[src/rtl/counter_ctrl.sv]
// Command-driven timer sequencer around a WIDTH-bit up-counter.
// Optional prescaler enabled with `define COUNTER_CTRL_PRESCALE_EN.
module counter_ctrl #(
   parameter int WIDTH      = 8,
   parameter int PRESCALE_W = 4
) (
   input  logic                  clk_i,
   input  logic                  reset_ni,
   input  logic                  cmd_valid_i,
   output logic                  cmd_ready_o,
   input  logic [1:0]            cmd_op_i,
   input  logic [WIDTH-1:0]      cmd_data_i,
   input  logic                  periodic_i,
   input  logic                  irq_clr_i,
`ifdef COUNTER_CTRL_PRESCALE_EN
   input  logic [PRESCALE_W-1:0] prescale_i,
`endif
   output logic [WIDTH-1:0]      count_o,
   output logic                  running_o,
   output logic                  match_o,
   output logic                  irq_o
);

   typedef enum logic [1:0] {
      S_IDLE,
      S_RUN,
      S_DONE
   } state_e;

   localparam logic [1:0] OP_LOAD  = 2'b00;
   localparam logic [1:0] OP_START = 2'b01;
   localparam logic [1:0] OP_STOP  = 2'b10;
   localparam logic [1:0] OP_CLEAR = 2'b11;

   state_e           state_q, state_d;
   logic [WIDTH-1:0] count_q, count_d;
   logic [WIDTH-1:0] limit_q, limit_d;
   logic             match_q, match_d;
   logic             irq_q, irq_d;
   logic             accept;
   logic             tick;

`ifdef COUNTER_CTRL_PRESCALE_EN
   logic [PRESCALE_W-1:0] psc_q, psc_d;
   assign tick = (psc_q == prescale_i);
`else
   assign tick = 1'b1;
   if (PRESCALE_W < 1) begin : g_psc_chk
      $error("PRESCALE_W must be positive");
   end
`endif

   assign cmd_ready_o = (state_q != S_DONE);
   assign accept      = cmd_valid_i && cmd_ready_o;

   always_comb begin
      state_d = state_q;
      count_d = count_q;
      limit_d = limit_q;
      match_d = 1'b0;
      irq_d   = irq_q && !irq_clr_i;
`ifdef COUNTER_CTRL_PRESCALE_EN
      psc_d   = psc_q;
`endif
      // An accepted command suppresses any tick in the same cycle.
      if (accept) begin
         unique case (cmd_op_i)
            OP_LOAD: limit_d = cmd_data_i;
            OP_START: begin
               count_d = '0;
               state_d = S_RUN;
`ifdef COUNTER_CTRL_PRESCALE_EN
               psc_d   = '0;
`endif
            end
            OP_STOP: state_d = S_IDLE;
            OP_CLEAR: begin
               count_d = '0;
`ifdef COUNTER_CTRL_PRESCALE_EN
               psc_d   = '0;
`endif
            end
            default: ;
         endcase
      end else begin
         unique case (state_q)
            S_RUN: begin
`ifdef COUNTER_CTRL_PRESCALE_EN
               psc_d = tick ? '0 : psc_q + PRESCALE_W'(1);
`endif
               if (tick) begin
                  if (count_q != limit_q) begin
                     count_d = count_q + WIDTH'(1);
                  end else begin
                     match_d = 1'b1;
                     irq_d   = 1'b1;
                     if (periodic_i) begin
                        count_d = '0;
                     end else begin
                        state_d = S_DONE;
                     end
                  end
               end
            end
            S_DONE: state_d = S_IDLE;
            default: ;
         endcase
      end
   end

   always_ff @(posedge clk_i) begin
      if (!reset_ni) begin
         state_q <= S_IDLE;
         count_q <= '0;
         limit_q <= '1;
         match_q <= 1'b0;
         irq_q   <= 1'b0;
`ifdef COUNTER_CTRL_PRESCALE_EN
         psc_q   <= '0;
`endif
      end else begin
         state_q <= state_d;
         count_q <= count_d;
         limit_q <= limit_d;
         match_q <= match_d;
         irq_q   <= irq_d;
`ifdef COUNTER_CTRL_PRESCALE_EN
         psc_q   <= psc_d;
`endif
      end
   end

   assign count_o   = count_q;
   assign running_o = (state_q == S_RUN);
   assign match_o   = match_q;
   assign irq_o     = irq_q;

endmodule

[config.mk]
export PLATFORM = asap7
export DESIGN_NAME = counter_ctrl
export DESIGN_NICKNAME = d
export VERILOG_FILES = /design/src/rtl/counter_ctrl.sv
export SDC_FILE = /design/constraint.sdc
export NUM_CORES = 1
export LEC_CHECK = 0
export ABC_AREA = 1
export BUFFER_PORTS_ARGS = -buffer_cell BUFx2_ASAP7_75t_R
export CAP_MARGIN = 10
export CORE_MARGIN = 1
export CORE_UTILIZATION = 32
export CORNER = WC
export DETAILED_ROUTE_END_ITERATION = 8
export SLEW_MARGIN = 20
export SYNTH_ARGS = -nofsm -noshare
export SYNTH_HDL_FRONTEND = slang
export SYNTH_SLANG_ARGS = --single-unit
[constraint.sdc]
# times in ps, capacitances in fF
create_clock -name clk_i -period 510 [get_ports clk_i]
set_clock_uncertainty 20 [all_clocks]
set_input_delay 25.5 -clock clk_i [delete_from_list [all_inputs] [get_ports clk_i]]
set_output_delay 25.5 -clock clk_i [all_outputs]
set_load 0.5 [all_outputs]
==> Implementation_results.wiki, run 1 <==
{| class="wikitable"
! Metric !! Value
|-
| Crit path kind || register to register
|-
| Largest net degree at the start of global routing || 17
|-
| Peak fanout along the critical path || 8
|-
| Nature of the critical path startpoint || register
|-
| ANT cells || 0
|-
| Worst hold path type || input port to register
|-
| Final clock period utilization by the worst path || roughly 87%
|-
| Post-route antenna net violation count || 0
|-
| Vias in the first global route || roughly 1300
|-
| Total internal power || between 50 and 60 uW
|-
| Area of the core || roughly 60 um^2
|-
| Cell chosen for the clock root || BUFx2
|-
| CTS tree || done
|-
| Sequential fraction of the synthesis area || between 20% and 30%
|-
| Cell-by-cell trace of the critical path || XOR2x2 -> NOR2x2 -> NAND2x2 -> OAI21x1 -> BUFx2 -> AOI21x1 -> NOR3x1
|-
| Data arrival time at the worst-slack endpoint || between 400 and 500 ps
|-
| Ratio of cells with drive above 1 in the final layout || between 40% and 50%
|-
| Drt wl/cell || around 1.2 um
|-
| CP max stage cell || DFFHQNx1
|-
| Netlist area before placement || approximately 20 um^2
|-
| Relative contribution of sequential cells to total power || 55.5%
|-
| Overall die width || between 9 and 10 um
|-
| Clock slew at reported path FFs || about 50 ps
|-
| Max-slew violation count || 0
|-
| Overall power || between 70 and 80 uW
|-
| Die Ht || between 9 and 10 um
|-
| Global route total overflow || 0
|-
| Result of the run || completed
|-
| Source-to-sink clock delay at the later pin of the worst-skew pair || roughly 67 ps
|-
| Measured slew at the worst slew-check pin || ~170 ps
|-
| Most area-consuming cells after synthesis || DFFHQNx1, NOR2x1, XOR2x2, NAND3x1, AOI21x1
|-
| Cell Rows || 29
|-
| Post-CTS setup buffer count || 0
|-
| Via count || between 1000 and 1500
|-
| Dpl cell area || about 23 um^2
|-
| Number of input and output port buffers inserted || 26
|-
| Worst-case headroom to the max-slew limit || between 40% and 50%
|-
| Total global routing track utilization || under 10%
|-
| Area delta synth->final || 20.4%
|-
| Total nets after synthesis || between 150 and 200
|-
| Most area-hungry cell type in the Yosys netlist || DFFHQNx1
|-
| Buffer depth of the longest clock path || 2
|-
| Filler Cell Count || approximately 320
|-
| Number of H-tree branching levels || 1
|-
| Cell class contributing the biggest share of worst-path delay || flip-flops
|-
| Number of synthesized register bits || 20
|-
| Switching Fraction || about 29%
|-
| Post-layout nets || 211
|-
| Via density per instance || ~5
|-
| Detailed-route DRC error count || 0
|-
| Post-detail-place hpwl || around 250 um
|-
| DRT iter0 DRCs || 10
|-
| Cts hold-fix bufs || 10
|-
| Setup repair after global routing missed its margin || no
|-
| Static power due to leakage || between 0.2 and 0.3 uW
|-
| WL final || between 300 and 400 um
|-
| Global-route wire length before repair || approximately 540 um
|-
| Final design instance area without fill || 24.3 um^2
|-
| Peak clock frequency supported by timing || roughly 2200 MHz
|-
| Clock Sinks || 20
|-
| Max cap viols || 0
|-
| IR Drop Worst-Case VDD || between 1 and 1.5 mV
|-
| Power density cells || a little under 3000 mW/mm^2
|-
| Number of buffers created by CTS || 3
|-
| Post-Syn Instances || approximately 160
|-
| Worst path required time || 541 ps
|-
| Number of instances resized during post-cts repair || 0
|-
| Synth top area share || 28.9%
|-
| Buffering stage count on the worst path with inverters included || 1
|-
| DRT Pass-1 Iters || 3
|-
| Global placement routability congestion || ~0.50
|-
| Net switching power figure || between 20 and 25 uW
|-
| Final Hold Viols || 0
|-
| CP max stage delay || 117 ps
|-
| Mean Syn Cell Area || 0.130 um^2
|-
| Worst hold slack after final layout || 16.0 ps
|-
| Final critical-path required period || 445 ps
|-
| Area enclosed by the die boundary || roughly 99 um^2
|-
| Combinational power share || a little under a quarter
|-
| Relative contribution of the clock network to total power || 21.5%
|-
| Number of different library cells in the post-synthesis netlist || 27
|-
| Setup-violating endpoint count in the final report || 0
|-
| Synth Warn # || 1
|-
| Num ports || 27
|-
| Initial cell density of the core || ~33%
|-
| Area of all sequential standard cells || just under 6 um^2
|-
| Critical Path End Type || register
|-
| Multi-input gate area || 12.6 um^2
|-
| Setup TNS || 0 ps
|}
==> cell usage in the layout (no fill, tap or decap), types with 5 or more instances in the layout <==
cell type and n:
NOR2x1 26, DFFHQNx1 20, XOR2x2 13, BUFx2 44, AND2x2 10, INVx2 6, NAND3x1 11, NAND2x2 5
OR3x1 8, INVx1 14, NAND2x1 9, AOI21x1 10
==> kinds of logic after synthesis <==
| group | share of synthesized area [%] |
|---|---|
| AOI/OAI and AO/OA | 9.02 |
| and+or+nand+nor | 41.2 |
| buffers and inverters | 8.95 |
| xor gates and xnor gates | 12.0 |
| DFF | 28.9 |
==> layout make-up <==
cell class                 instances  share of cell area (%)
inverter                          21                    4.25
clock buffer                       3                   0.899
timing repair buffer              41                    12.3
sequential                        20                    24.0
multi-input combinational        109                    51.6
tap                               58                    6.95
==> worst paths after layout <==
path | from | endpoint | slack [ps] | cells past startpoint
worst min register to register | state_q[1]$_SDFFE_PN0P_ | state_q[1]$_SDFFE_PN0P_ | 95 | 2
worst min-delay path | irq_clr_i | irq_o$_SDFF_PN0_ | 16 | 5
worst max-delay path | count_o[1]$_SDFFE_PN0P_ | count_o[0]$_SDFFE_PN0P_ | 65 | 7
worst max register to register | count_o[1]$_SDFFE_PN0P_ | count_o[0]$_SDFFE_PN0P_ | 65 | 7
==> stage by stage <==
stage | setup slack [ps] | instances | utilization [%]
2_1_floorplan | 129 | 155 | -
3_3_place_gp | 69.4 | 238 | 37.8
3_5_place_dp | 65.3 | 238 | 37.8
4_1_cts | 62.4 | 251 | 39.3
5_1_grt | 46.7 | 252 | 39.4
6_report | 65.5 | 252 | 39.4
==> metal layers <==
layer | global-route usage (%) | up-vias | routed length, um
M2 | 9.95 | 650 | 145
M3 | 7.21 | 32 | 132
M1 | - | 559 | -
M5 | 1.42 | 0 | 11
M7 | 0 | - | 0
M6 | 0 | 0 | 0
M4 | 2.11 | 15 | 16
==> flip-flops by register name, indices dropped and copies added (netlist names) <==
| signal | count |
|---|---|
| irq_o | 1 |
| limit_q | 8 |
| state_q | 2 |
| count_o | 8 |
| match_o | 1 |
==> cells in the mapped netlist (all sizes together) <==
library cell  count
BUF               5
OR2               1
AOI21            10
NOR2             27
AND4              1
OAI21             2
OR3               8
NAND2            14
OA21              1
XNOR2             1
AOI22             1
XOR2             14
NAND3            11
DFFHQN           20
AO21              2
INV              21
AND2             10
NOR3              3
AND3              3
==> worst min-delay path, cell delays in order <==
cell and delay, ps:
BUFx2 19, BUFx2 23, INVx1 9, AND3x1 21
OR2x2 34
==> power groups by stage <==
| stage | clock network, uW | registers [uW] | logic [uW] |
|---|---|---|---|
| after CTS | 15.7 | 39.3 | 16.4 |
| after global placement | 0 | 40.9 | 15.3 |
| final | 15.2 | 39.2 | 16.3 |
| after detailed placement | 0 | 40.8 | 15.3 |
| after global routing | 16.5 | 39.3 | 17.2 |
| after floorplan | 0 | 40.7 | 13.1 |
No activity file was read; power rests on OpenSTA's default activity.
==> run 2, diff against run 1 <==
- BUFFER_PORTS_ARGS: -buffer_cell BUFx2_ASAP7_75t_R -> not set
- DONT_BUFFER_PORTS: not set -> 1
- GPL_ROUTABILITY_DRIVEN: not set -> 0
==> run 2 against run 1 <==
First-iteration DRC count rose by 10%. Sequential power barely moved. Sequential cell count did not move. Combinational power fell by 4%. Routed wire length rose by 9.5%. Cell count fell by 4.0%. Final area fell by 3.0%.
==> Implementation_results.wiki, run 2 (synthesized netlist as in run 1, its figures left out) <==
{| class="wikitable"
! Metric !! Value
|-
| M4 Usage GRT || 2.65% (+0.54 points)
|-
| Cell-by-cell trace of the critical path || XOR2x2 -> NOR2x2 -> NAND2x2 -> OAI21x1 -> BUFx2 -> AOI21x1 -> NOR3x1
|-
| Global route total overflow || 0 (unchanged)
|-
| Worst hold path type || input port to register
|-
| Detailed-route DRC error count || 0 (unchanged)
|-
| Final Hold Viols || 0 (unchanged)
|-
| Number of standard cells in the final layout excluding fillers || 242 (-4.0%)
|-
| Beginning of the worst hold path || reset_ni
|-
| Number of H-tree branching levels || 1 (unchanged)
|-
| Max cap viols || 0 (unchanged)
|-
| Critical Path End Type || register
|-
| Post-detail-place hpwl || 251 um (+0.88%)
|-
| M2 routing resource usage after global routing || 9.65% (-0.29 points)
|-
| Area of the core || 61.7 um^2 (unchanged)
|-
| WL final || 335 um (+9.5%)
|-
| Overall die width || 9.95 um (unchanged)
|-
| Crit path kind || register to register
|-
| Clock Sinks || 20 (unchanged)
|-
| Number of buffers created by CTS || 3 (unchanged)
|-
| ANT cells || 0 (unchanged)
|-
| Worst path required time || 543 ps (about the same)
|-
| Final clock period utilization by the worst path || 88.2% (+1.0 points)
|-
| Result of the run || completed
|-
| Cell class contributing the biggest share of worst-path delay || flip-flops
|-
| Num ports || 27 (unchanged)
|-
| CP max stage delay || 118 ps (about the same)
|-
| Grt peak-use layer || M2
|-
| Data arrival time at the worst-slack endpoint || 482 ps (+7 ps)
|-
| M3 routing resource usage after global routing || 8.19% (+0.98 points)
|-
| Cell Rows || 29 (unchanged)
|-
| Peak clock frequency supported by timing || 2220 MHz (-1.2%)
|-
| Clock slew at reported path FFs || 54 ps (+2 ps)
|-
| Buffer depth of the longest clock path || 2 (unchanged)
|-
| Max-slew violation count || 0 (unchanged)
|-
| Launch point of the worst reg-to-reg path || count_o[1]$_SDFFE_PN0P_
|-
| DRT Pass-1 Iters || 3 (unchanged)
|-
| Initial cell density of the core || 32.7% (unchanged)
|-
| Leading cell type in the layout, fill and taps excluded || BUFx2
|-
| Nature of the critical path startpoint || register
|-
| Ratio of cells with drive above 1 in the final layout || 40.2% (-3.1 points)
|-
| CTS tree || done
|-
| Largest net degree at the start of global routing || 17 (unchanged)
|-
| Global-route wire length before repair || 572 um (+6.3%)
|-
| Number of input and output port buffers inserted || 0 (-100%)
|-
| Source-to-sink clock delay at the later pin of the worst-skew pair || 69 ps (+2 ps)
|-
| Vias in the first global route || 1263 (+0.64%)
|-
| Peak fanout along the critical path || 8 (unchanged)
|-
| Area delta synth->final || 16.8%
|-
| Area enclosed by the die boundary || 98.9 um^2 (unchanged)
|-
| Top library cells by usage in the layout, fill and taps aside || BUFx2, NOR2x1, DFFHQNx1
|-
| CP max stage cell || DFFHQNx1
|-
| Setup repair after global routing missed its margin || no
|-
| IR Drop Worst-Case VDD || 0.858 mV (-22%)
|-
| Worst-case headroom to the max-slew limit || 58.9% (+11 points)
|-
| DRT iter0 DRCs || 11 (+1)
|-
| Static power due to leakage || 0.282 uW (-4.1%)
|-
| Setup-violating endpoint count in the final report || 0 (unchanged)
|-
| Measured slew at the worst slew-check pin || 131 ps (-33.7 ps)
|-
| Via count || 1242 (-1.1%)
|-
| Setup TNS || 0 ps (unchanged)
|-
| Drt wl/cell || 1.38 um (+14%)
|-
| Buffering stage count on the worst path with inverters included || 1 (unchanged)
|-
| Post-CTS setup buffer count || 0 (unchanged)
|-
| # placed instances || 212 (-11%)
|-
| Cell chosen for the clock root || BUFx2
|-
| Post-route antenna net violation count || 0 (unchanged)
|-
| Via density per instance || 5.13 (+3.0%)
|-
| Power density cells || 3000 mW/mm^2 (+3.1%)
|-
| Die Ht || 9.95 um (unchanged)
|-
| Final critical-path required period || 450 ps (+5.18 ps)
|-
| Total global routing track utilization || 4.58% (+0.38 points)
|-
| Worst setup startpoint || count_o[1]$_SDFFE_PN0P_
|-
| Post-layout nets || 201 (-4.7%)
|}
==> run 2: cell type report <==
class	count	area, um^2
clock buffers	3	0.219
flip-flops and latches	20	5.83
inverters	21	1.04
well taps	58	1.69
fillers	310	38.1
repair buffers	31	2.26
multi-input cells	109	12.6
==> run 2: through the flow <==
step           util, %  hold WS, ps  worst slack [ps]  instance area (um^2)  total power, uW
4_1_cts           38.2         11.9              59.8                  23.6             71.4
3_5_place_dp      34.7         15.8              64.7                  21.4             54.1
5_1_grt           38.2         8.85              47.2                  23.6             73.2
6_report          38.2         14.2              60.3                  23.6             70.7
2_1_floorplan        -         12.9               129                  20.2             53.8
3_3_place_gp      34.7         16.3              68.6                  21.4             54.1
==> run 2: repair_timing <==
action	CTS	global route
resized for setup	0	0
hold buffers	27	0
endpoints found under the hold margin	19	0
==> run 2: metal layers <==
layer | vias to the layer above | wire (um) | part of all wire (%)
M6 | 0 | 0 | 0
M1 | 539 | - | -
M3 | 45 | 144 | 43
M5 | 0 | 21 | 6.3
M7 | - | 0 | 0
M2 | 641 | 141 | 42
M4 | 17 | 28 | 8.4
==> run 2: final timing paths <==
kind	cells after the start	end	slack [ps]
max reg2reg	7	count_o[0]$_SDFFE_PN0P_	60
min reg2reg	2	state_q[1]$_SDFFE_PN0P_	96
min	4	match_o$_SDFF_PP0_	14
max	7	count_o[0]$_SDFFE_PN0P_	60
==> run 2: power by group <==
group	internal, uW	total [uW]	switching [uW]
logic	6.94	15.6	8.46
registers	38.0	39.2	1.21
clock network	4.78	15.9	11.1
total	49.7	70.7	20.8
==> run 2: tightest hold or removal path: stages <==
cell    delay, ps
BUFx2          23
BUFx2          30
AND4x1         25
BUFx2          28
